Note: the PDK is modified. The flow below ran on IHP SG13G2 with a modified .lib file, in which the cells' delays, pin capacitances and power were randomly rescaled. The results are therefore not those of the original IHP SG13G2. The other PDK files (.lef, .gds, wire RC) are unchanged.

**src/rtl/half_duplex_pkg.sv**
```systemverilog
// half_duplex_pkg: shared states and framing constants for half_duplex_link
package half_duplex_pkg;
  localparam int DATA_W = 8;
  localparam int FRAME_BITS = 10;
  typedef enum logic [2:0] {IDLE, TX, TURN, RX_START, RX_DATA, RX_STOP} state_t;
endpackage

```
**src/rtl/bit_timer.sv**
```systemverilog
// bit_timer: self-reloading bit-period down-counter with full- and half-bit ticks
module bit_timer #(
  parameter int CLKS_PER_BIT = 16
) (
  input  logic clk,
  input  logic rst,
  input  logic load,
  output logic full,
  output logic half
);
  localparam int W = $clog2(CLKS_PER_BIT);
  logic [W-1:0] cnt;
  always_ff @(posedge clk) cnt <= (rst || load || full) ? W'(CLKS_PER_BIT - 1) : cnt - 1'b1;
  assign full = cnt == '0;
  assign half = cnt == W'(CLKS_PER_BIT - CLKS_PER_BIT / 2);
endmodule

```
**src/rtl/half_duplex_link.sv**
```systemverilog
// half_duplex_link: single-wire UART-style link with transmit, turnaround and receive
module half_duplex_link
  import half_duplex_pkg::*;
#(
  parameter int CLKS_PER_BIT = 16,
  parameter int TURN_BITS = 2
) (
  input  logic              clk,
  input  logic              rst,
  input  logic [DATA_W-1:0] tx_data,
  input  logic              tx_valid,
  output logic              tx_ready,
  output logic [DATA_W-1:0] rx_data,
  output logic              rx_valid,
  output logic              rx_err,
  output logic              pad_t,
  output logic              pad_i,
  input  logic              pad_o
);
  state_t state, state_n;
  logic [1:0] sync;
  logic line, line_d, fall, transfer, full, half, tick;
  logic [7:0] bit_cnt;
  logic [FRAME_BITS-1:0] tx_shift;
  logic [DATA_W-1:0] rx_shift;
  assign line = sync[1];
  assign fall = line_d & ~line;
  assign tx_ready = state == IDLE && !rst;
  assign transfer = tx_valid && tx_ready;
  assign tick = (state == TX || state == TURN) ? full : half;
  assign pad_t = state == TX;
  assign pad_i = pad_t ? tx_shift[0] : 1'b1;
  // Held loaded while idle so every frame, sent or received, starts a fresh bit period.
  bit_timer #(.CLKS_PER_BIT(CLKS_PER_BIT)) u_timer (
    .clk (clk),
    .rst (rst),
    .load(state == IDLE),
    .full(full),
    .half(half)
  );
  always_ff @(posedge clk) state <= rst ? IDLE : state_n;
  always_comb begin
    state_n = state;
    case (state)
      IDLE:     state_n = transfer ? TX : fall ? RX_START : IDLE;
      TX:       if (tick && bit_cnt == 8'(FRAME_BITS - 1)) state_n = TURN;
      TURN:     if (tick && bit_cnt == 8'(TURN_BITS - 1)) state_n = IDLE;
      RX_START: if (tick) state_n = line ? IDLE : RX_DATA;
      RX_DATA:  if (tick && bit_cnt == 8'(DATA_W - 1)) state_n = RX_STOP;
      RX_STOP:  if (tick) state_n = IDLE;
      default:  state_n = IDLE;
    endcase
  end
  always_ff @(posedge clk) begin
    if (rst) begin
      sync     <= 2'b11;
      line_d   <= 1'b1;
      bit_cnt  <= '0;
      tx_shift <= '1;
      rx_shift <= '0;
      rx_data  <= '0;
      rx_valid <= 1'b0;
      rx_err   <= 1'b0;
    end else begin
      sync    <= {sync[0], pad_o};
      line_d  <= line;
      bit_cnt <= (state_n != state) ? '0 : bit_cnt + 8'(tick);
      if (transfer) tx_shift <= {1'b1, tx_data, 1'b0};
      else if (state == TX && tick) tx_shift <= {1'b1, tx_shift[FRAME_BITS-1:1]};
      if (state == RX_DATA && tick) rx_shift <= {line, rx_shift[DATA_W-1:1]};
      if (state == RX_STOP && tick && line) rx_data <= rx_shift;
      rx_valid <= state == RX_STOP && tick && line;
      rx_err   <= state == RX_STOP && tick && !line;
    end
  end
endmodule

```
**config.mk**
```make
export PLATFORM = ihp-sg13g2
export DESIGN_NAME = half_duplex_link
export DESIGN_NICKNAME = d
export VERILOG_FILES = /design/src/rtl/half_duplex_pkg.sv /design/src/rtl/bit_timer.sv /design/src/rtl/half_duplex_link.sv
export SDC_FILE = /design/constraint.sdc
export NUM_CORES = 1
export LEC_CHECK = 0
export BUFFER_PORTS_ARGS = -buffer_cell sg13g2_buf_2
export CAP_MARGIN = 20
export CORE_UTILIZATION = 55
export DETAILED_ROUTE_END_ITERATION = 8
export LIB_FILES = /design/modified/sg13g2_stdcell_typ_1p20V_25C.lib
export PLACE_DENSITY_LB_ADDON = 0.15
export SYNTH_ARGS = -nofsm -noshare
export SYNTH_HDL_FRONTEND = slang
export SYNTH_SLANG_ARGS = --single-unit
```
**constraint.sdc**
```tcl
create_clock -name clk -period 1.9 [get_ports clk]
set_input_delay 0.19 -clock clk [delete_from_list [all_inputs] [get_ports clk]]
set_output_delay 0.19 -clock clk [all_outputs]
set_load 0.01 [all_outputs]
```
**ihp-sg13g2_excerpts/config.mk**
```make
# From ihp-sg13g2/config.mk (excerpt)
# The design's config.mk overrides what is set with ?=.
export DONT_USE_CELLS += \
sg13g2_lgcp_1 \
sg13g2_sighold \
sg13g2_slgcp_1 \
sg13g2_dfrbp_2
export IO_PLACER_V ?= Metal2
export IO_PLACER_H ?= Metal3
export MIN_ROUTING_LAYER    ?= Metal2
export MAX_ROUTING_LAYER    ?= Metal5
```
**ihp-sg13g2_excerpts/tech.lef**
```lef
# From ihp-sg13g2/lef/sg13g2_tech.lef (excerpt)
LAYER Metal2
  TYPE ROUTING ;
  DIRECTION VERTICAL ;
  PITCH 0.48 ;
  WIDTH 0.20 ;
END Metal2
LAYER Metal3
  TYPE ROUTING ;
  DIRECTION HORIZONTAL ;
  PITCH 0.42 ;
  WIDTH 0.20 ;
END Metal3
LAYER Metal4
  TYPE ROUTING ;
  DIRECTION VERTICAL ;
  PITCH 0.48 ;
  WIDTH 0.20 ;
END Metal4
LAYER Metal5
  TYPE ROUTING ;
  DIRECTION HORIZONTAL ;
  PITCH 0.42 ;
  WIDTH 0.20 ;
END Metal5
# From ihp-sg13g2/lef/sg13g2_stdcell.lef (excerpt)
SITE CoreSite
  CLASS CORE ;
  SIZE 0.48 BY 3.78 ;
END CoreSite
```
**ihp-sg13g2_excerpts/setRC.tcl**
```tcl
# From ihp-sg13g2/setRC.tcl (excerpt)
# kohm/um and pF/um, for estimates until the routed wires are extracted.
set_layer_rc -layer Metal2 -resistance 2.53519E-03 -capacitance 1.69121E-04
set_layer_rc -layer Metal3 -resistance 1.54329E-03 -capacitance 1.82832E-04
set_layer_rc -layer Metal4 -resistance 6.31424E-04 -capacitance 1.66454E-04
set_layer_rc -layer Metal5 -resistance 6.84051E-04 -capacitance 8.57431E-05
set_wire_rc -signal -resistance 2.07259E-03 -capacitance 1.73072E-04
set_wire_rc -clock -resistance 2.48603E-03 -capacitance 1.44812E-04
```
**ihp-sg13g2_excerpts/modified/cells.lib**
```liberty
/* modified .lib: these are not the original PDK's values */
/* Excerpt of the modified library that the flow read. Cells: for some kinds of gate, the type with
   the most total area after synthesis of the first run. It also covers part of the worst setup path
   after layout of the first run. Delay tables are given for some arcs of that path, cut to the rows
   and columns near its slews and loads. Where several tables fit an arc's edges, the slowest sets
   its delay; tables that set no delay on this path are left out. The other tables are samples, cut
   to their first index points. Everything else is left out. */
/* /design/modified/sg13g2_stdcell_typ_1p20V_25C.lib (modified) */
library (sg13g2_stdcell_typ_1p20V_25C) {
  delay_model : table_lookup;
  capacitive_load_unit (1,pf);
  leakage_power_unit : "1pW";
  time_unit : "1ns";
  voltage_unit : "1V";
  nom_voltage : 1.2;
  power_lut_template (POWER_7x7ds1) {
    variable_1 : input_transition_time;
    variable_2 : total_output_net_capacitance;
  }
  lu_table_template (TIMING_DELAY_7x7ds1) {
    variable_1 : input_net_transition;
    variable_2 : total_output_net_capacitance;
  }
  power_lut_template (passive_POWER_7x1ds1) {
    variable_1 : input_transition_time;
  }
  cell (sg13g2_a21oi_1) {
    area : 9.072;
    cell_leakage_power : 58.3833;
    pin (Y) {
      direction : "output";
      function : "!((A1*A2)+B1)";
      max_capacitance : 0.3;
      timing () {
        related_pin : "B1";
        timing_sense : negative_unate;
        timing_type : combinational;
        when : "(A1 * !A2)";
        cell_rise (TIMING_DELAY_7x7ds1) {
          index_1 ("0.0186, 0.0966");
          index_2 ("0.001, 0.0234");
          values ( \
            "0.0592974, 0.238362", \
            "0.0957754, 0.285579" \
          );
        }
      }
      internal_power () {
        related_pin : "B1";
        rise_power (POWER_7x7ds1) {
          index_1 ("0.0186, 0.0966");
          index_2 ("0.001, 0.0234, 0.039");
          values ( \
            "0.00209454, 0.00251245, 0.00247389", \
            "0.00203902, 0.00228001, 0.00232487" \
          );
        }
      }
    }
    pin (A1) {
      direction : "input";
      capacitance : 0.00412907;
      rise_capacitance : 0.00409071;
      fall_capacitance : 0.00416743;
    }
    pin (A2) {
      direction : "input";
      capacitance : 0.0041778;
      rise_capacitance : 0.00424127;
      fall_capacitance : 0.00411433;
    }
    pin (B1) {
      direction : "input";
      capacitance : 0.00394326;
      rise_capacitance : 0.00403986;
      fall_capacitance : 0.00384667;
    }
  }
  cell (sg13g2_and4_1) {
    area : 14.5152;
    cell_leakage_power : 78.9927;
    pin (X) {
      direction : "output";
      function : "(A*B*C*D)";
      max_capacitance : 0.3;
      timing () {
        related_pin : "A";
        timing_sense : positive_unate;
        timing_type : combinational;
        cell_rise (TIMING_DELAY_7x7ds1) {
          index_1 ("0.0186, 0.0966, 0.174");
          index_2 ("0.001, 0.0234");
          values ( \
            "0.13085, 0.226147", \
            "0.165439, 0.261525", \
            "0.193689, 0.290829" \
          );
        }
      }
    }
    pin (A) {
      direction : "input";
      capacitance : 0.00239347;
      rise_capacitance : 0.00237996;
      fall_capacitance : 0.00240697;
    }
    pin (B) {
      direction : "input";
      capacitance : 0.00252075;
      rise_capacitance : 0.00255556;
      fall_capacitance : 0.00248592;
    }
    pin (C) {
      direction : "input";
      capacitance : 0.0025161;
      rise_capacitance : 0.00256032;
      fall_capacitance : 0.00247188;
    }
    pin (D) {
      direction : "input";
      capacitance : 0.00252414;
      rise_capacitance : 0.00257789;
      fall_capacitance : 0.00247038;
    }
  }
  cell (sg13g2_buf_1) {
    area : 7.2576;
    cell_leakage_power : 91.5631;
    pin (X) {
      direction : "output";
      function : "A";
      max_capacitance : 0.3;
      timing () {
        related_pin : "A";
        timing_sense : positive_unate;
        timing_type : combinational;
        cell_rise (TIMING_DELAY_7x7ds1) {
          index_1 ("0.0966, 0.174");
          index_2 ("0.001, 0.0234");
          values ( \
            "0.126121, 0.226827", \
            "0.157758, 0.259584" \
          );
        }
      }
    }
    pin (A) {
      direction : "input";
      capacitance : 0.00319138;
      rise_capacitance : 0.00323275;
      fall_capacitance : 0.00315001;
    }
  }
  cell (sg13g2_dfrbpq_1) {
    area : 48.9888;
    cell_leakage_power : 204.206;
    pin (Q) {
      direction : "output";
      function : "IQ";
      max_capacitance : 0.3;
      timing () {
        related_pin : "CLK";
        timing_sense : non_unate;
        timing_type : rising_edge;
        cell_rise (TIMING_DELAY_7x7ds1) {
          index_1 ("0.0186, 0.0966, 0.174");
          index_2 ("0.0234, 0.039");
          values ( \
            "0.186107, 0.222492", \
            "0.21815, 0.254633", \
            "0.23961, 0.276084" \
          );
        }
      }
    }
    pin (CLK) {
      direction : "input";
      capacitance : 0.00326822;
      rise_capacitance : 0.00350383;
      fall_capacitance : 0.00299334;
      internal_power () {
        rise_power (passive_POWER_7x1ds1) {
          index_1 ("0.0186, 0.0966, 0.174");
          values ( \
            "0.0123724, 0.0119398, 0.0119693" \
          );
        }
      }
    }
    pin (D) {
      direction : "input";
      capacitance : 0.00167515;
      rise_capacitance : 0.00166325;
      fall_capacitance : 0.00168707;
    }
    pin (RESET_B) {
      direction : "input";
      capacitance : 0.00600226;
      rise_capacitance : 0.00601398;
      fall_capacitance : 0.00599249;
    }
    ff (IQ,IQN) {
      clear : "RESET_B'";
      clocked_on : "CLK";
      next_state : "D";
    }
  }
  cell (sg13g2_inv_1) {
    area : 5.4432;
    cell_leakage_power : 25.8313;
    pin (Y) {
      direction : "output";
      function : "!(A)";
      max_capacitance : 0.3;
      timing () {
        related_pin : "A";
        timing_sense : negative_unate;
        timing_type : combinational;
        cell_rise (TIMING_DELAY_7x7ds1) {
          index_1 ("0.0186, 0.0966");
          index_2 ("0.001, 0.0234");
          values ( \
            "0.0277623, 0.114611", \
            "0.0537751, 0.171962" \
          );
        }
      }
    }
    pin (A) {
      direction : "input";
      capacitance : 0.00398576;
      rise_capacitance : 0.00405769;
      fall_capacitance : 0.00391384;
    }
  }
  cell (sg13g2_mux2_1) {
    area : 18.144;
    cell_leakage_power : 187.218;
    pin (X) {
      direction : "output";
      function : "(!S*A0)+(S*A1)";
      max_capacitance : 0.3;
      timing () {
        related_pin : "A0";
        timing_sense : positive_unate;
        timing_type : combinational;
        cell_rise (TIMING_DELAY_7x7ds1) {
          index_1 ("0.0186, 0.0966, 0.174");
          index_2 ("0.001, 0.0234, 0.039");
          values ( \
            "0.087094, 0.164946, 0.213881", \
            "0.126244, 0.204463, 0.253504", \
            "0.152886, 0.232089, 0.281288" \
          );
        }
      }
    }
    pin (A0) {
      direction : "input";
      capacitance : 0.00286397;
      rise_capacitance : 0.0029077;
      fall_capacitance : 0.00282022;
    }
    pin (A1) {
      direction : "input";
      capacitance : 0.00297115;
      rise_capacitance : 0.00301471;
      fall_capacitance : 0.00292759;
    }
    pin (S) {
      direction : "input";
      capacitance : 0.00520182;
      rise_capacitance : 0.00524949;
      fall_capacitance : 0.00515415;
    }
  }
  cell (sg13g2_nand2_1) {
    area : 7.2576;
    cell_leakage_power : 70.6837;
    pin (Y) {
      direction : "output";
      function : "!(A*B)";
      max_capacitance : 0.3;
      internal_power () {
        related_pin : "B";
        rise_power (POWER_7x7ds1) {
          index_1 ("0.0186, 0.0966");
          index_2 ("0.001, 0.0234");
          values ( \
            "0.00209078, 0.00224892", \
            "0.00192727, 0.00210301" \
          );
        }
      }
    }
    pin (A) {
      direction : "input";
      capacitance : 0.00274163;
      rise_capacitance : 0.00278126;
      fall_capacitance : 0.00270201;
    }
    pin (B) {
      direction : "input";
      capacitance : 0.00282921;
      rise_capacitance : 0.00294123;
      fall_capacitance : 0.00271719;
    }
  }
  cell (sg13g2_nand4_1) {
    area : 10.8864;
    pin (Y) {
      direction : "output";
      function : "!(A*B*C*D)";
      max_capacitance : 0.3;
      timing () {
        related_pin : "D";
        timing_sense : negative_unate;
        timing_type : combinational;
        cell_fall (TIMING_DELAY_7x7ds1) {
          index_1 ("0.0186, 0.0966, 0.174, 0.3294");
          index_2 ("0.001, 0.0234, 0.039");
          values ( \
            "0.102866, 0.323504, 0.475464", \
            "0.134905, 0.359581, 0.51199", \
            "0.15686, 0.388661, 0.541736", \
            "0.189088, 0.438979, 0.595903" \
          );
        }
      }
    }
    pin (A) {
      direction : "input";
      capacitance : 0.00272748;
      rise_capacitance : 0.00275735;
      fall_capacitance : 0.0026976;
    }
    pin (B) {
      direction : "input";
      capacitance : 0.00285982;
      rise_capacitance : 0.00295163;
      fall_capacitance : 0.00276801;
    }
    pin (C) {
      direction : "input";
      capacitance : 0.00287762;
      rise_capacitance : 0.0029815;
      fall_capacitance : 0.00277373;
    }
    pin (D) {
      direction : "input";
      capacitance : 0.00284937;
      rise_capacitance : 0.00296521;
      fall_capacitance : 0.00273355;
    }
  }
  cell (sg13g2_nor2_1) {
    area : 7.2576;
    cell_leakage_power : 43.1202;
    pin (Y) {
      direction : "output";
      function : "!(A+B)";
      max_capacitance : 0.3;
      timing () {
        related_pin : "A";
        timing_sense : negative_unate;
        timing_type : combinational;
        cell_rise (TIMING_DELAY_7x7ds1) {
          index_1 ("0.174, 0.3294, 0.6408");
          index_2 ("0.001, 0.0234, 0.039");
          values ( \
            "0.0776833, 0.228884, 0.319202", \
            "0.0932628, 0.276174, 0.372845", \
            "0.112041, 0.351186, 0.463906" \
          );
        }
      }
    }
    pin (A) {
      direction : "input";
      capacitance : 0.00319271;
      rise_capacitance : 0.00316279;
      fall_capacitance : 0.00322264;
    }
    pin (B) {
      direction : "input";
      capacitance : 0.00306501;
      rise_capacitance : 0.00314241;
      fall_capacitance : 0.00298761;
    }
  }
  cell (sg13g2_o21ai_1) {
    area : 9.072;
    cell_leakage_power : 81.0496;
    pin (Y) {
      direction : "output";
      function : "!((A1+A2)*B1)";
      max_capacitance : 0.3;
      timing () {
        related_pin : "A2";
        timing_sense : negative_unate;
        timing_type : combinational;
        cell_fall (TIMING_DELAY_7x7ds1) {
          index_1 ("0.0186, 0.0966, 0.174");
          index_2 ("0.001, 0.0234, 0.039");
          values ( \
            "0.0357834, 0.121642, 0.180053", \
            "0.0569347, 0.153554, 0.212719", \
            "0.0684969, 0.179863, 0.241833" \
          );
        }
      }
    }
    pin (A1) {
      direction : "input";
      capacitance : 0.00428187;
      rise_capacitance : 0.00439951;
      fall_capacitance : 0.00416423;
    }
    pin (A2) {
      direction : "input";
      capacitance : 0.00424256;
      rise_capacitance : 0.00447998;
      fall_capacitance : 0.00400515;
    }
    pin (B1) {
      direction : "input";
      capacitance : 0.00407623;
      rise_capacitance : 0.00419052;
      fall_capacitance : 0.00396194;
    }
  }
  cell (sg13g2_or2_1) {
    area : 9.072;
    cell_leakage_power : 75.8307;
    pin (X) {
      direction : "output";
      function : "(A+B)";
      max_capacitance : 0.3;
      timing () {
        related_pin : "A";
        timing_sense : positive_unate;
        timing_type : combinational;
        cell_rise (TIMING_DELAY_7x7ds1) {
          index_1 ("0.0186, 0.0966");
          index_2 ("0.001, 0.0234, 0.039");
          values ( \
            "0.0738404, 0.160267, 0.217164", \
            "0.122525, 0.209637, 0.266603" \
          );
        }
      }
    }
    pin (A) {
      direction : "input";
      capacitance : 0.00264156;
      rise_capacitance : 0.00263145;
      fall_capacitance : 0.00265166;
    }
    pin (B) {
      direction : "input";
      capacitance : 0.00245792;
      rise_capacitance : 0.00251339;
      fall_capacitance : 0.00240244;
    }
  }
  cell (sg13g2_tiehi) {
    area : 7.2576;
    cell_leakage_power : 34.8397;
    pin (L_HI) {
      direction : "output";
      function : "1";
    }
  }
  cell (sg13g2_xor2_1) {
    area : 14.5152;
    cell_leakage_power : 110.89;
    pin (X) {
      direction : "output";
      function : "(A^B)";
      max_capacitance : 0.3;
      timing () {
        related_pin : "A";
        timing_sense : non_unate;
        timing_type : combinational;
        cell_rise (TIMING_DELAY_7x7ds1) {
          index_1 ("0.0186, 0.0966, 0.174");
          index_2 ("0.001, 0.0234");
          values ( \
            "0.0704714, 0.2288", \
            "0.104808, 0.26852", \
            "0.12582, 0.301956" \
          );
        }
      }
    }
    pin (A) {
      direction : "input";
      capacitance : 0.00683687;
      rise_capacitance : 0.00691824;
      fall_capacitance : 0.00675549;
    }
    pin (B) {
      direction : "input";
      capacitance : 0.00611138;
      rise_capacitance : 0.00620796;
      fall_capacitance : 0.0060148;
    }
  }
}
```
The following results are with the modified .lib, not the original.
**Word-level counts from Yosys, hierarchy flattened**

Cells that the tools add are included.
W data, S select, Z words.

- Register bits after elaboration: 45
- Bits of input ports: 12
- Output and inout bits: 13
- Logic and storage cells: 56

- Add/subtract/negate cells: 2
- Equal/unequal tests: 10
- Mux-type cells: 13
- Bitwise gates (word level): 2
- Reductions and logical operators: 19

Operator list:

| kind | count |
|---|---|
| $mux W3 | 6 |
| $mux W9 | 2 |
| $pmux W3 S6 | 1 |
| $logic_and A1 B1 Y1 | 10 |
| $add A8 B1 Y8 | 1 |
| $eq A8 B1 Y1 const B | 1 |
| $eq A8 B3 Y1 const B | 1 |
| $eq A8 B4 Y1 const B | 1 |
| $eq A3 B2 Y1 const B | 2 |
| $eq A3 B3 Y1 const B | 2 |
| $eq A4 B4 Y1 const B | 1 |
| $logic_not A4 Y1 | 1 |
| $mux W2 | 2 |
| $sub A4 B1 Y4 const B | 1 |
| $eq A3 B1 Y1 const B | 1 |
| $logic_not A3 Y1 | 1 |
| $logic_or A1 B1 Y1 | 3 |
| $ne A3 B3 Y1 | 1 |
| $logic_not A1 Y1 | 2 |
| $mux W1 | 2 |
| $reduce_bool A2 Y1 | 1 |
| $reduce_or A2 Y1 | 1 |
| $and A1 B1 Y1 | 1 |
| $not A1 Y1 | 1 |

**Depth between registers and ports, before layout**

Gate-level depths: netlist of the first run.

- Depth after elaboration: 8
- Depth in mapped cells: 7
- Mapped depth without buffers: 6

**Cells and area by module**

From an unflattened synthesis of the first run, not the netlist that was laid out.

- Cells, all modules: 244
- Area total of the unflattened synthesis: 4162.1 sq um

Modules (own cells, without submodules):

| module | times used | cells an instance | area an instance (sq um) | seq. area each (sq um) |
|---|---|---|---|---|
| half_duplex_link | 1 | 228 | 3848.2 | 2008.5 |
| bit_timer | 1 | 16 | 313.9 | 196.0 |

**Least setup slack after synthesis of the first run**

OpenSTA, ideal clock, no wires.

- Path kind: flip-flop to flip-flop
- From: register state[0]
- To: register tx_shift[7]
- Setup time: 0.103 ns
- Arrival: 1.231 ns
- Required time: 1.797 ns
- Setup slack: 0.566 ns
- Cell stages (with the launch flop): 8
- Path buffers: 1
- Cell sequence: dfrbpq_1 inv_4 nor3_2 nand2_1 buf_4 mux2_1 mux2_1 or2_1

- Cells in the longest elaborated chain, start to end: 5
- Elaborated cells between the ends (all ways): 10

RTL lines:

| what | RTL line | RTL |
|---|---|---|
| start, declared | half_duplex_link.sv:20 | `state_t state, state_n;` |
| start signal, assigned | half_duplex_link.sv:41 | `always_ff @(posedge clk) state <= rst ? IDLE : state_n;` |
| $eq A3 B1 Y1 (*) | - |  |
| named net pad_t | half_duplex_link.sv:16 | `output logic pad_t,` |
| $logic_or A1 B1 Y1 | half_duplex_link.sv:30 | `assign tick = (state == TX \|\| state == TURN) ? full : half;` |
| $mux W1 | half_duplex_link.sv:30 |  |
| $logic_and A1 B1 Y1 (*) | half_duplex_link.sv:69 | `else if (state == TX && tick) tx_shift <= {1'b1, tx_shift[FRAME_BITS-1:1]};` |
| $reduce_bool A2 Y1 (no line) (*) | - |  |
| end signal, assigned | half_duplex_link.sv:68 | `if (transfer) tx_shift <= {1'b1, tx_data, 1'b0};` |
| end signal, assigned | half_duplex_link.sv:69 |  |
| end, declared | half_duplex_link.sv:24 | `logic [FRAME_BITS-1:0] tx_shift;` |

Mark *: on every way through the listed nets, which the timed path passes. The rest lies on a longest branch.
A chain may end at the register's enable or synchronous reset.

**Final worst setup path of the first run**

- From: register state[1]
- To: register bit_cnt[3]

- Cells in the longest elaborated chain, start to end: 8
- Elaborated cells between the ends (all ways): 23

RTL lines:

| what | RTL line | RTL |
|---|---|---|
| $eq A3 B1 Y1 or $eq A3 B2 Y1 (tied branches) | half_duplex_link.sv:30, half_duplex_link.sv:44 |  |
| $logic_or A1 B1 Y1 | half_duplex_link.sv:30 |  |
| $mux W1 | half_duplex_link.sv:30 |  |
| $logic_and A1 B1 Y1 (on tied branches) | half_duplex_link.sv:49, half_duplex_link.sv:46, half_duplex_link.sv:47 |  |
| $mux W3 (on tied branches) | half_duplex_link.sv:49, half_duplex_link.sv:46, half_duplex_link.sv:47 |  |
| $pmux W3 S6 | half_duplex_link.sv:44 | `case (state)` |
| $ne A3 B3 Y1 | half_duplex_link.sv:67 | `bit_cnt <= (state_n != state) ? '0 : bit_cnt + 8'(tick);` |
| $reduce_or A2 Y1 (no line) | - |  |
| end signal, assigned | half_duplex_link.sv:67 |  |
| end, declared | half_duplex_link.sv:23 | `logic [7:0] bit_cnt;` |

Several ways; a longest one is shown, not always the timed one.

**Use of the excerpt's cells after synthesis of the first run**

Cells by type:

| cell type | count | area of all instances (sq um) |
|---|---|---|
| dfrbpq_1 | 45 | 2204.5 |
| nand2_1 | 43 | 312.1 |
| a21oi_1 | 22 | 199.6 |
| mux2_1 | 11 | 199.6 |
| nor2_1 | 16 | 116.1 |
| xor2_1 | 7 | 101.6 |
| o21ai_1 | 10 | 90.7 |
| nand4_1 | 7 | 76.2 |
| or2_1 | 7 | 63.5 |
| and4_1 | 3 | 43.5 |
| buf_1 | 5 | 36.3 |
| inv_1 | 4 | 21.8 |
| tiehi | 1 | 7.3 |
| other types (20) | 46 | 535.1 |
| all cells | 227 | 4007.9 |

**Cell delays on the worst setup path of the routed design of the first run**

With extracted wires. A load is pins plus wire; the timer also models wire resistance, so a delay can differ from the table's value at that load.

- Path kind: flip-flop to flip-flop
- Launch clock arrival: 0.4090 ns

Arcs:

| cell type | timing arc | edge in and out | input wire delay (ns) | input slew (ns) | fanout | load (pF) | cell delay (ns) |
|---|---|---|---|---|---|---|---|
| dfrbpq_1 | CLK to Q | rise to rise | 0.0000 | 0.0846 | 7 | 0.0368 | 0.2444 |
| buf_1 | A to X | rise to rise | 0.0001 | 0.1296 | 4 | 0.0171 | 0.2122 |
| nor2b_1 | A to Y | rise to fall | 0.0001 | 0.1197 | 5 | 0.0230 | 0.1270 |
| nand4_1 | C to Y | fall to rise | 0.0003 | 0.0943 | 1 | 0.0058 | 0.0993 |
| o21ai_1 | A2 to Y | rise to fall | 0.0000 | 0.0776 | 2 | 0.0092 | 0.0861 |
| a21oi_1 | B1 to Y | fall to rise | 0.0001 | 0.0740 | 2 | 0.0085 | 0.1473 |
| nand4_1 | D to Y | rise to fall | 0.0001 | 0.1334 | 7 | 0.0385 | 0.5205 |
| nor2_1 | A to Y | fall to rise | 0.0005 | 0.5428 | 1 | 0.0035 | 0.1304 |

- Arrival: 1.9773 ns
- Required time: 2.1866 ns
- Setup slack: 0.2093 ns

The following results are with the modified .lib, not the original.
==> metrics.csv, run 1 <==
metric,value,unit
status,"complete, no violations",
Power per Cell Area,431,mW/mm^2
Worst-path clk slew,0.08,ns
gr ovfl total,0,
H-Tree Level Count,3,
Core ar.,0.00707,mm^2
Final Cycle Share,0.890,
vias per cell,5.41,
post-placement cell count,300,
Initial Utilization,0.567,
Antenna diodes,0,
CP cell instances,buf_1 > nor2b_1 > nand4_1 > o21ai_1 > a21oi_1 > nand4_1 > nor2_1,
Total Routing Usage GR,0.0639,
Synth top cells by count,"dfrbpq_1 (45), nand2_1 (43), a21oi_1 (22)",
Syn Inst Count,227,
PnR worst setup slack,0.209,ns
"slowest stage cell, crit path",nand4_1,
Mean Syn Cell Area,17.7,um^2
IO Port Bufs,24,
Row Count,22,
Layout Cells excl Fill,313,
fin util,0.669,
reg2reg start,state[1]$_SDFF_PP0_,
post-synth top area share,0.550,
Yosys top cell by area,dfrbpq_1,
Tap Count,0,
Clock Tree Buf Depth,2,
Compound-Gate Fraction of Synth Area,0.0842,
xor/xnor share of the synthesized area,0.0362,
Tmin final,1.69,ns
max-cap violations,0,
Layout fillers,356,
# nets final,324,
global-route wire length before repair,10300,um
Hold Crit Class,input port to flop,
CTS tree,done,
final wirelength,6060,um
wire per inst,19.4,um
die height,120,um
DRT Pass-1 Iters,4,
FF-to-FF End,bit_cnt[3]$_SDFF_PP0_,
routability cong.,0.462,
Root Driver,buf_4,
sequential share of the synthesized area,0.550,
mux cell area share after synthesis,0.0548,
post-DP HPWL,4600,um
Max Clock Freq,0.591,GHz
Worst Hold Path EP,tx_shift[4]$_SDFFE_PP1P_,
Detail Route Antenna Nets,0,
simple-gate area share of the yosys netlist,0.242,
synth top area cells,"dfrbpq_1 (55%), nand2_1 (7.8%), a21oi_1 (5.0%)",
initial antenna violation count,0,
vias in the first global route,1794,
main combinational cell family by area after synthesis,simple AND/OR/NAND/NOR gates,
"Req. time, crit path",2.19,ns
die width,120,um
#FFs+latches synth,45,
Synth Flop Type,dfrbpq_1,
IO Pins,25,
Slew headroom,0.784,
clock sink count,45,
Max Slew Vio Count,0,
CP Capture Type,flop,
Post-route DRC,0,
Mapped Area,0.00401,mm^2
vias,1692,
number of buffers created by CTS,9,
Critical Path Source Type,flop,
WHS,0.0360,ns
die footprint,0.0145,mm^2
initial DRC count,104,
peak supply drop,4020,uV
worst-skew pair later-pin latency,0.41,ns
"Arr. time, crit path",1.98,ns
max incr delay on CP,0.52,ns
most frequent cell after synthesis,dfrbpq_1,
R2R depth,7,
leakage,0.0990,uW
"reg-to-reg slack, setup",0.21,ns
hold_sp,tx_data[3],
Final Hold Fails,0,
synthesis-to-finish area growth,18.0,%
Layout Skew,0.0135,ns
final setup vio count,0,
crit path kind,flop to flop,
max-fanout violation count,0,
setup tns final,0,ns
RSZ-0062 raised after global routing,false,
number of cells on the worst hold path,3,
post-cts resize count,0,
post-synth cell types,33,
"most used cell, CP",nand4_1,
worst-margin pin slew,0.543,ns
worst-path fanout max,7,
pin count of the biggest net entering global routing,9,
layout cell share with drive strength beyond 1,0.153,
pre-CTS setup slack,0.256,ns
Synth Warn #,1,
-- routing by layer --
| metal | GRT usage | vias up | wire (um) |
|---|---|---|---|
| Metal5 | 0 | - | 0 |
| Metal4 | 0 | 0 | 80 |
| Metal3 | 0.0996 | 16 | 2580 |
| Metal2 | 0.164 | 736 | 3400 |
| Metal1 | - | 940 | - |
-- where the power goes --
part           internal (uW)  switching [uW]
clock                    288             234
combinational           43.0            57.2
sequential              1400            12.8
total                   1730             304
-- sequential cells by signal, summed over array words and instances, names as in the netlist --
register / count
rx_valid: 1
line_d: 1
rx_shift: 8
state: 3
bit_cnt: 8
u_timer.cnt: 4
rx_data: 8
rx_err: 1
tx_shift: 9
sync: 2
-- worst max-delay path by stage --
stage	to	depth (start not counted)	start
CTS	bit_cnt[4]$_SDFF_PP0_	7	u_timer.cnt[0]$_SDFF_PP1_
floorplan	tx_shift[7]$_SDFFE_PP1P_	7	state[0]$_SDFF_PP0_
finish	bit_cnt[3]$_SDFF_PP0_	7	state[1]$_SDFF_PP0_
detailed placement	bit_cnt[3]$_SDFF_PP0_	7	state[1]$_SDFF_PP0_
global route	bit_cnt[6]$_SDFF_PP0_	7	state[1]$_SDFF_PP0_
global placement	bit_cnt[4]$_SDFF_PP0_	7	u_timer.cnt[0]$_SDFF_PP1_
-- layout make-up --
| class | count | area (um^2) | area share |
|---|---|---|---|
| clock buffers | 12 | 158 | 0.0334 |
| inverters | 5 | 32.7 | 0.00691 |
| multi-input cells | 167 | 1670 | 0.353 |
| flip-flops and latches | 45 | 2200 | 0.466 |
| tie cells | 45 | 327 | 0.0691 |
| repair buffers | 39 | 336 | 0.0710 |
-- per-stage QoR --
stage | power [uW] | instance area (um^2)
after global placement | 1540 | 4550
after detailed placement | 1540 | 4550
after CTS | 2050 | 4730
after global routing | 2100 | 4730
after floorplan | 1510 | 4330
final | 2040 | 4730
-- worst max-delay path, delay by kind of cell (launching register included) --
| kind | cells | cell delay, ns |
|---|---|---|
| AO/OA/AOI/OAI | 2 | 0.24 |
| flip-flops | 1 | 0.24 |
| buffers and inverters | 1 | 0.21 |
| AND/OR/NAND/NOR | 4 | 0.88 |
-- timing repair --
item | 4_1_cts | 5_1_grt
setup buffers | 0 | 0
endpoints found under the hold margin | 1 | 0
hold buffers | 1 | 0
-- cells in the final DEF, fill, tap and decap left out --
cell / n
a221oi_1: 1
dfrbpq_1: 45
nand2_1: 43
xor2_1: 7
nand3_1: 10
buf_2: 27
or2_1: 7
nand3b_1: 2
nor3_1: 3
o21ai_1: 10
tiehi: 45
nor2b_1: 2
nor4_1: 1
nand4_1: 7
nand2b_1: 3
a22oi_1: 3
nor2_1: 16
mux2_2: 1
nor3_2: 3
and4_1: 3
mux2_1: 11
inv_4: 1
and2_1: 2
or3_2: 1
dlygate4sd3_1: 1
and2_2: 1
xnor2_1: 3
inv_1: 4
nor4_2: 1
a21oi_1: 22
buf_4: 9
nor2_2: 4
buf_1: 14
-- cells by family (layout without fill, tap and decap cells) --
kind of cell           after synthesis  after routing
AND/OR/NAND/NOR                    109            109
flip-flops                          45             45
AO/OA/AOI/OAI                       36             36
buffers and inverters               14             56
multiplexers                        12             12
XOR/XNOR                            10             10
other                                1             45
(Power assumes the default switching activity.)
==> inputs of run 2 (changes only) <==
- CELL_PAD_IN_SITES_DETAIL_PLACEMENT: unset -> 1
- CELL_PAD_IN_SITES_GLOBAL_PLACEMENT: unset -> 1
- CORE_UTILIZATION: 55 -> 47
The following results are with the modified .lib, not the original.
==> run 2 against run 1 <==
Sequential power about the same. Worst hold slack gained 0.050 ns. Clock skew decreased by 0.0017 ns. Critical path type unchanged. Largest cell class unchanged. Highest routed layer unchanged.
==> metrics.csv, run 2 (synthesis gave the netlist of run 1 again) <==
metric,value,unit,change
Post-route DRC,0,,unchanged
Tmin final,1.69,ns,about the same
worst-margin pin slew,0.574,ns,was 0.543 ns
layout cell share with drive strength beyond 1,0.152,,was 0.153
gr ovfl total,0,,unchanged
Slew headroom,0.771,,was 0.784
Tap Count,0,,unchanged
Final Hold Fails,0,,unchanged
Worst Hold Path EP,tx_shift[5]$_SDFFE_PP1P_,,was tx_shift[4]$_SDFFE_PP1P_
Worst-path clk slew,0.08,ns,about the same
Detail Route Antenna Nets,0,,unchanged
final wirelength,6870,um,was 6060 um
CP Capture Type,flop,,unchanged
number of buffers created by CTS,9,,unchanged
CTS tree,done,,unchanged
max incr delay on CP,0.54,ns,was 0.52 ns
initial DRC count,60,,was 104
synthesis-to-finish area growth,18.8,%,was 18.0%
most flop-heavy register,tx_shift,,unchanged
H-Tree Level Count,3,,unchanged
IO Pins,25,,unchanged
max-cap violations,0,,unchanged
worst-skew pair later-pin latency,0.41,ns,about the same
Layout Skew,0.0118,ns,was 0.0135 ns
IO Port Bufs,24,,unchanged
Clock Tree Buf Depth,2,,unchanged
"most used cell, CP",nand4_1,,unchanged
Core ar.,0.00832,mm^2,was 0.00707 mm^2
FF-to-FF End,bit_cnt[3]$_SDFF_PP0_,,unchanged
RSZ-0062 raised after global routing,false,,unchanged
vias per cell,5.34,,was 5.41
vias,1681,,was 1692
leakage,0.128,uW,was 0.0990 uW
max FFs per register,9,,unchanged
most frequent cells in the layout,"dfrbpq_1 (45), tiehi (45), nand2_1 (43), buf_2 (27), a21oi_1 (22)",,unchanged
wire per inst,21.8,um,was 19.4 um
pin count of the biggest net entering global routing,9,,unchanged
Critical Path Source Type,flop,,unchanged
"slowest stage cell, crit path",nand4_1,,unchanged
reg2reg start,state[1]$_SDFF_PP0_,,unchanged
Max Slew Vio Count,0,,unchanged
peak supply drop,4130,uV,was 4020 uV
Placement Cell Area,0.00455,mm^2,unchanged
"reg-to-reg slack, setup",0.21,ns,about the same
die footprint,0.0162,mm^2,was 0.0145 mm^2
die height,127,um,was 120 um
"Arr. time, crit path",1.98,ns,about the same
number of cells on the worst hold path,3,,unchanged
Final Cycle Share,0.889,,was 0.890
vias in the first global route,1787,,was 1794
Antenna diodes,0,,unchanged
Power per Cell Area,431,mW/mm^2,about the same
routability cong.,0.466,,was 0.462
final setup vio count,0,,unchanged
post-DP HPWL,5240,um,was 4600 um
die width,127,um,was 120 um
"Req. time, crit path",2.19,ns,about the same
DRT Pass-1 Iters,4,,unchanged
Finished Cell Area,0.00476,mm^2,was 0.00473 mm^2
status,"complete, no violations",,unchanged
global-route wire length before repair,11000,um,was 10300 um
worst-path fanout max,8,,was 7
setup tns final,0,ns,unchanged
clock sink count,45,,unchanged
Hold Crit Class,input port to flop,,unchanged
max-fanout violation count,0,,unchanged
CP cell instances,buf_1 > nor2b_1 > nand4_1 > o21ai_1 > a21oi_1 > nand4_1 > nor2_1,,unchanged
R2R depth,7,,unchanged
Initial Utilization,0.482,,was 0.567
# nets final,326,,was 324
crit path kind,flop to flop,,unchanged
post-cts resize count,0,,unchanged
Root Driver,buf_4,,unchanged
hold_sp,tx_data[4],,was tx_data[3]
initial antenna violation count,0,,unchanged
Row Count,24,,was 22
Max Clock Freq,0.592,GHz,was 0.591 GHz
Total Routing Usage GR,0.0627,,was 0.0639
==> run 2: routing by layer <==
layer	GRT usage	up-vias	wire, um
Metal1	-	941	-
Metal2	0.165	730	4050
Metal3	0.0942	10	2790
Metal4	0	0	28
Metal5	0	-	0
==> run 2: how the worst max path moves through the flow <==
stage                        startpoint                        to  slack (ns)  cells after the start
detailed placement                  rst     bit_cnt[3]$_SDFF_PP0_        0.22                      7
finish              state[1]$_SDFF_PP0_     bit_cnt[3]$_SDFF_PP0_        0.21                      7
floorplan           state[0]$_SDFF_PP0_  tx_shift[7]$_SDFFE_PP1P_        0.57                      7
global route        state[1]$_SDFF_PP0_     bit_cnt[3]$_SDFF_PP0_        0.03                      7
global placement    state[1]$_SDFF_PP0_     bit_cnt[1]$_SDFF_PP0_        0.31                      7
CTS                 state[1]$_SDFF_PP0_     bit_cnt[3]$_SDFF_PP0_        0.18                      7
==> run 2: cell type report <==
type | count | area, um^2
inverters | 5 | 32.7
flip-flops and latches | 45 | 2200
fillers | 551 | 3560
clock buffers | 12 | 158
multi-input cells | 167 | 1670
tie cells | 45 | 327
repair buffers | 41 | 368
==> run 2: timing repair <==
item                                   CTS  global route
setup buffers                            0             0
hold buffers                             2             1
endpoints found under the hold margin    2             1
==> run 2: through the flow <==
| step | power, uW | hold WS, ns | setup slack [ns] | instances | utilization |
|---|---|---|---|---|---|
| 2_1_floorplan | 1510 | 0.251 | 0.566 | 271 | - |
| 3_5_place_dp | 1540 | 0.267 | 0.219 | 300 | 0.548 |
| 3_3_place_gp | 1540 | 0.254 | 0.306 | 300 | 0.548 |
| 4_1_cts | 2070 | 0.00552 | 0.183 | 314 | 0.570 |
| 6_report | 2050 | 0.0863 | 0.211 | 315 | 0.572 |
| 5_1_grt | 2110 | 0.0500 | 0.0294 | 315 | 0.572 |
==> run 2: worst max-delay path: cells and delay by family, from the launching register on <==
family / cells / cell delay, ns
and+or+nand+nor: 4 / 0.88
buffers and inverters: 1 / 0.19
DFF: 1 / 0.26
AOI/OAI and AO/OA: 2 / 0.23
==> run 2: power by group <==
group	switching [uW]	internal (uW)
clock network	244	289
logic	59.6	46.1
registers	12.1	1400
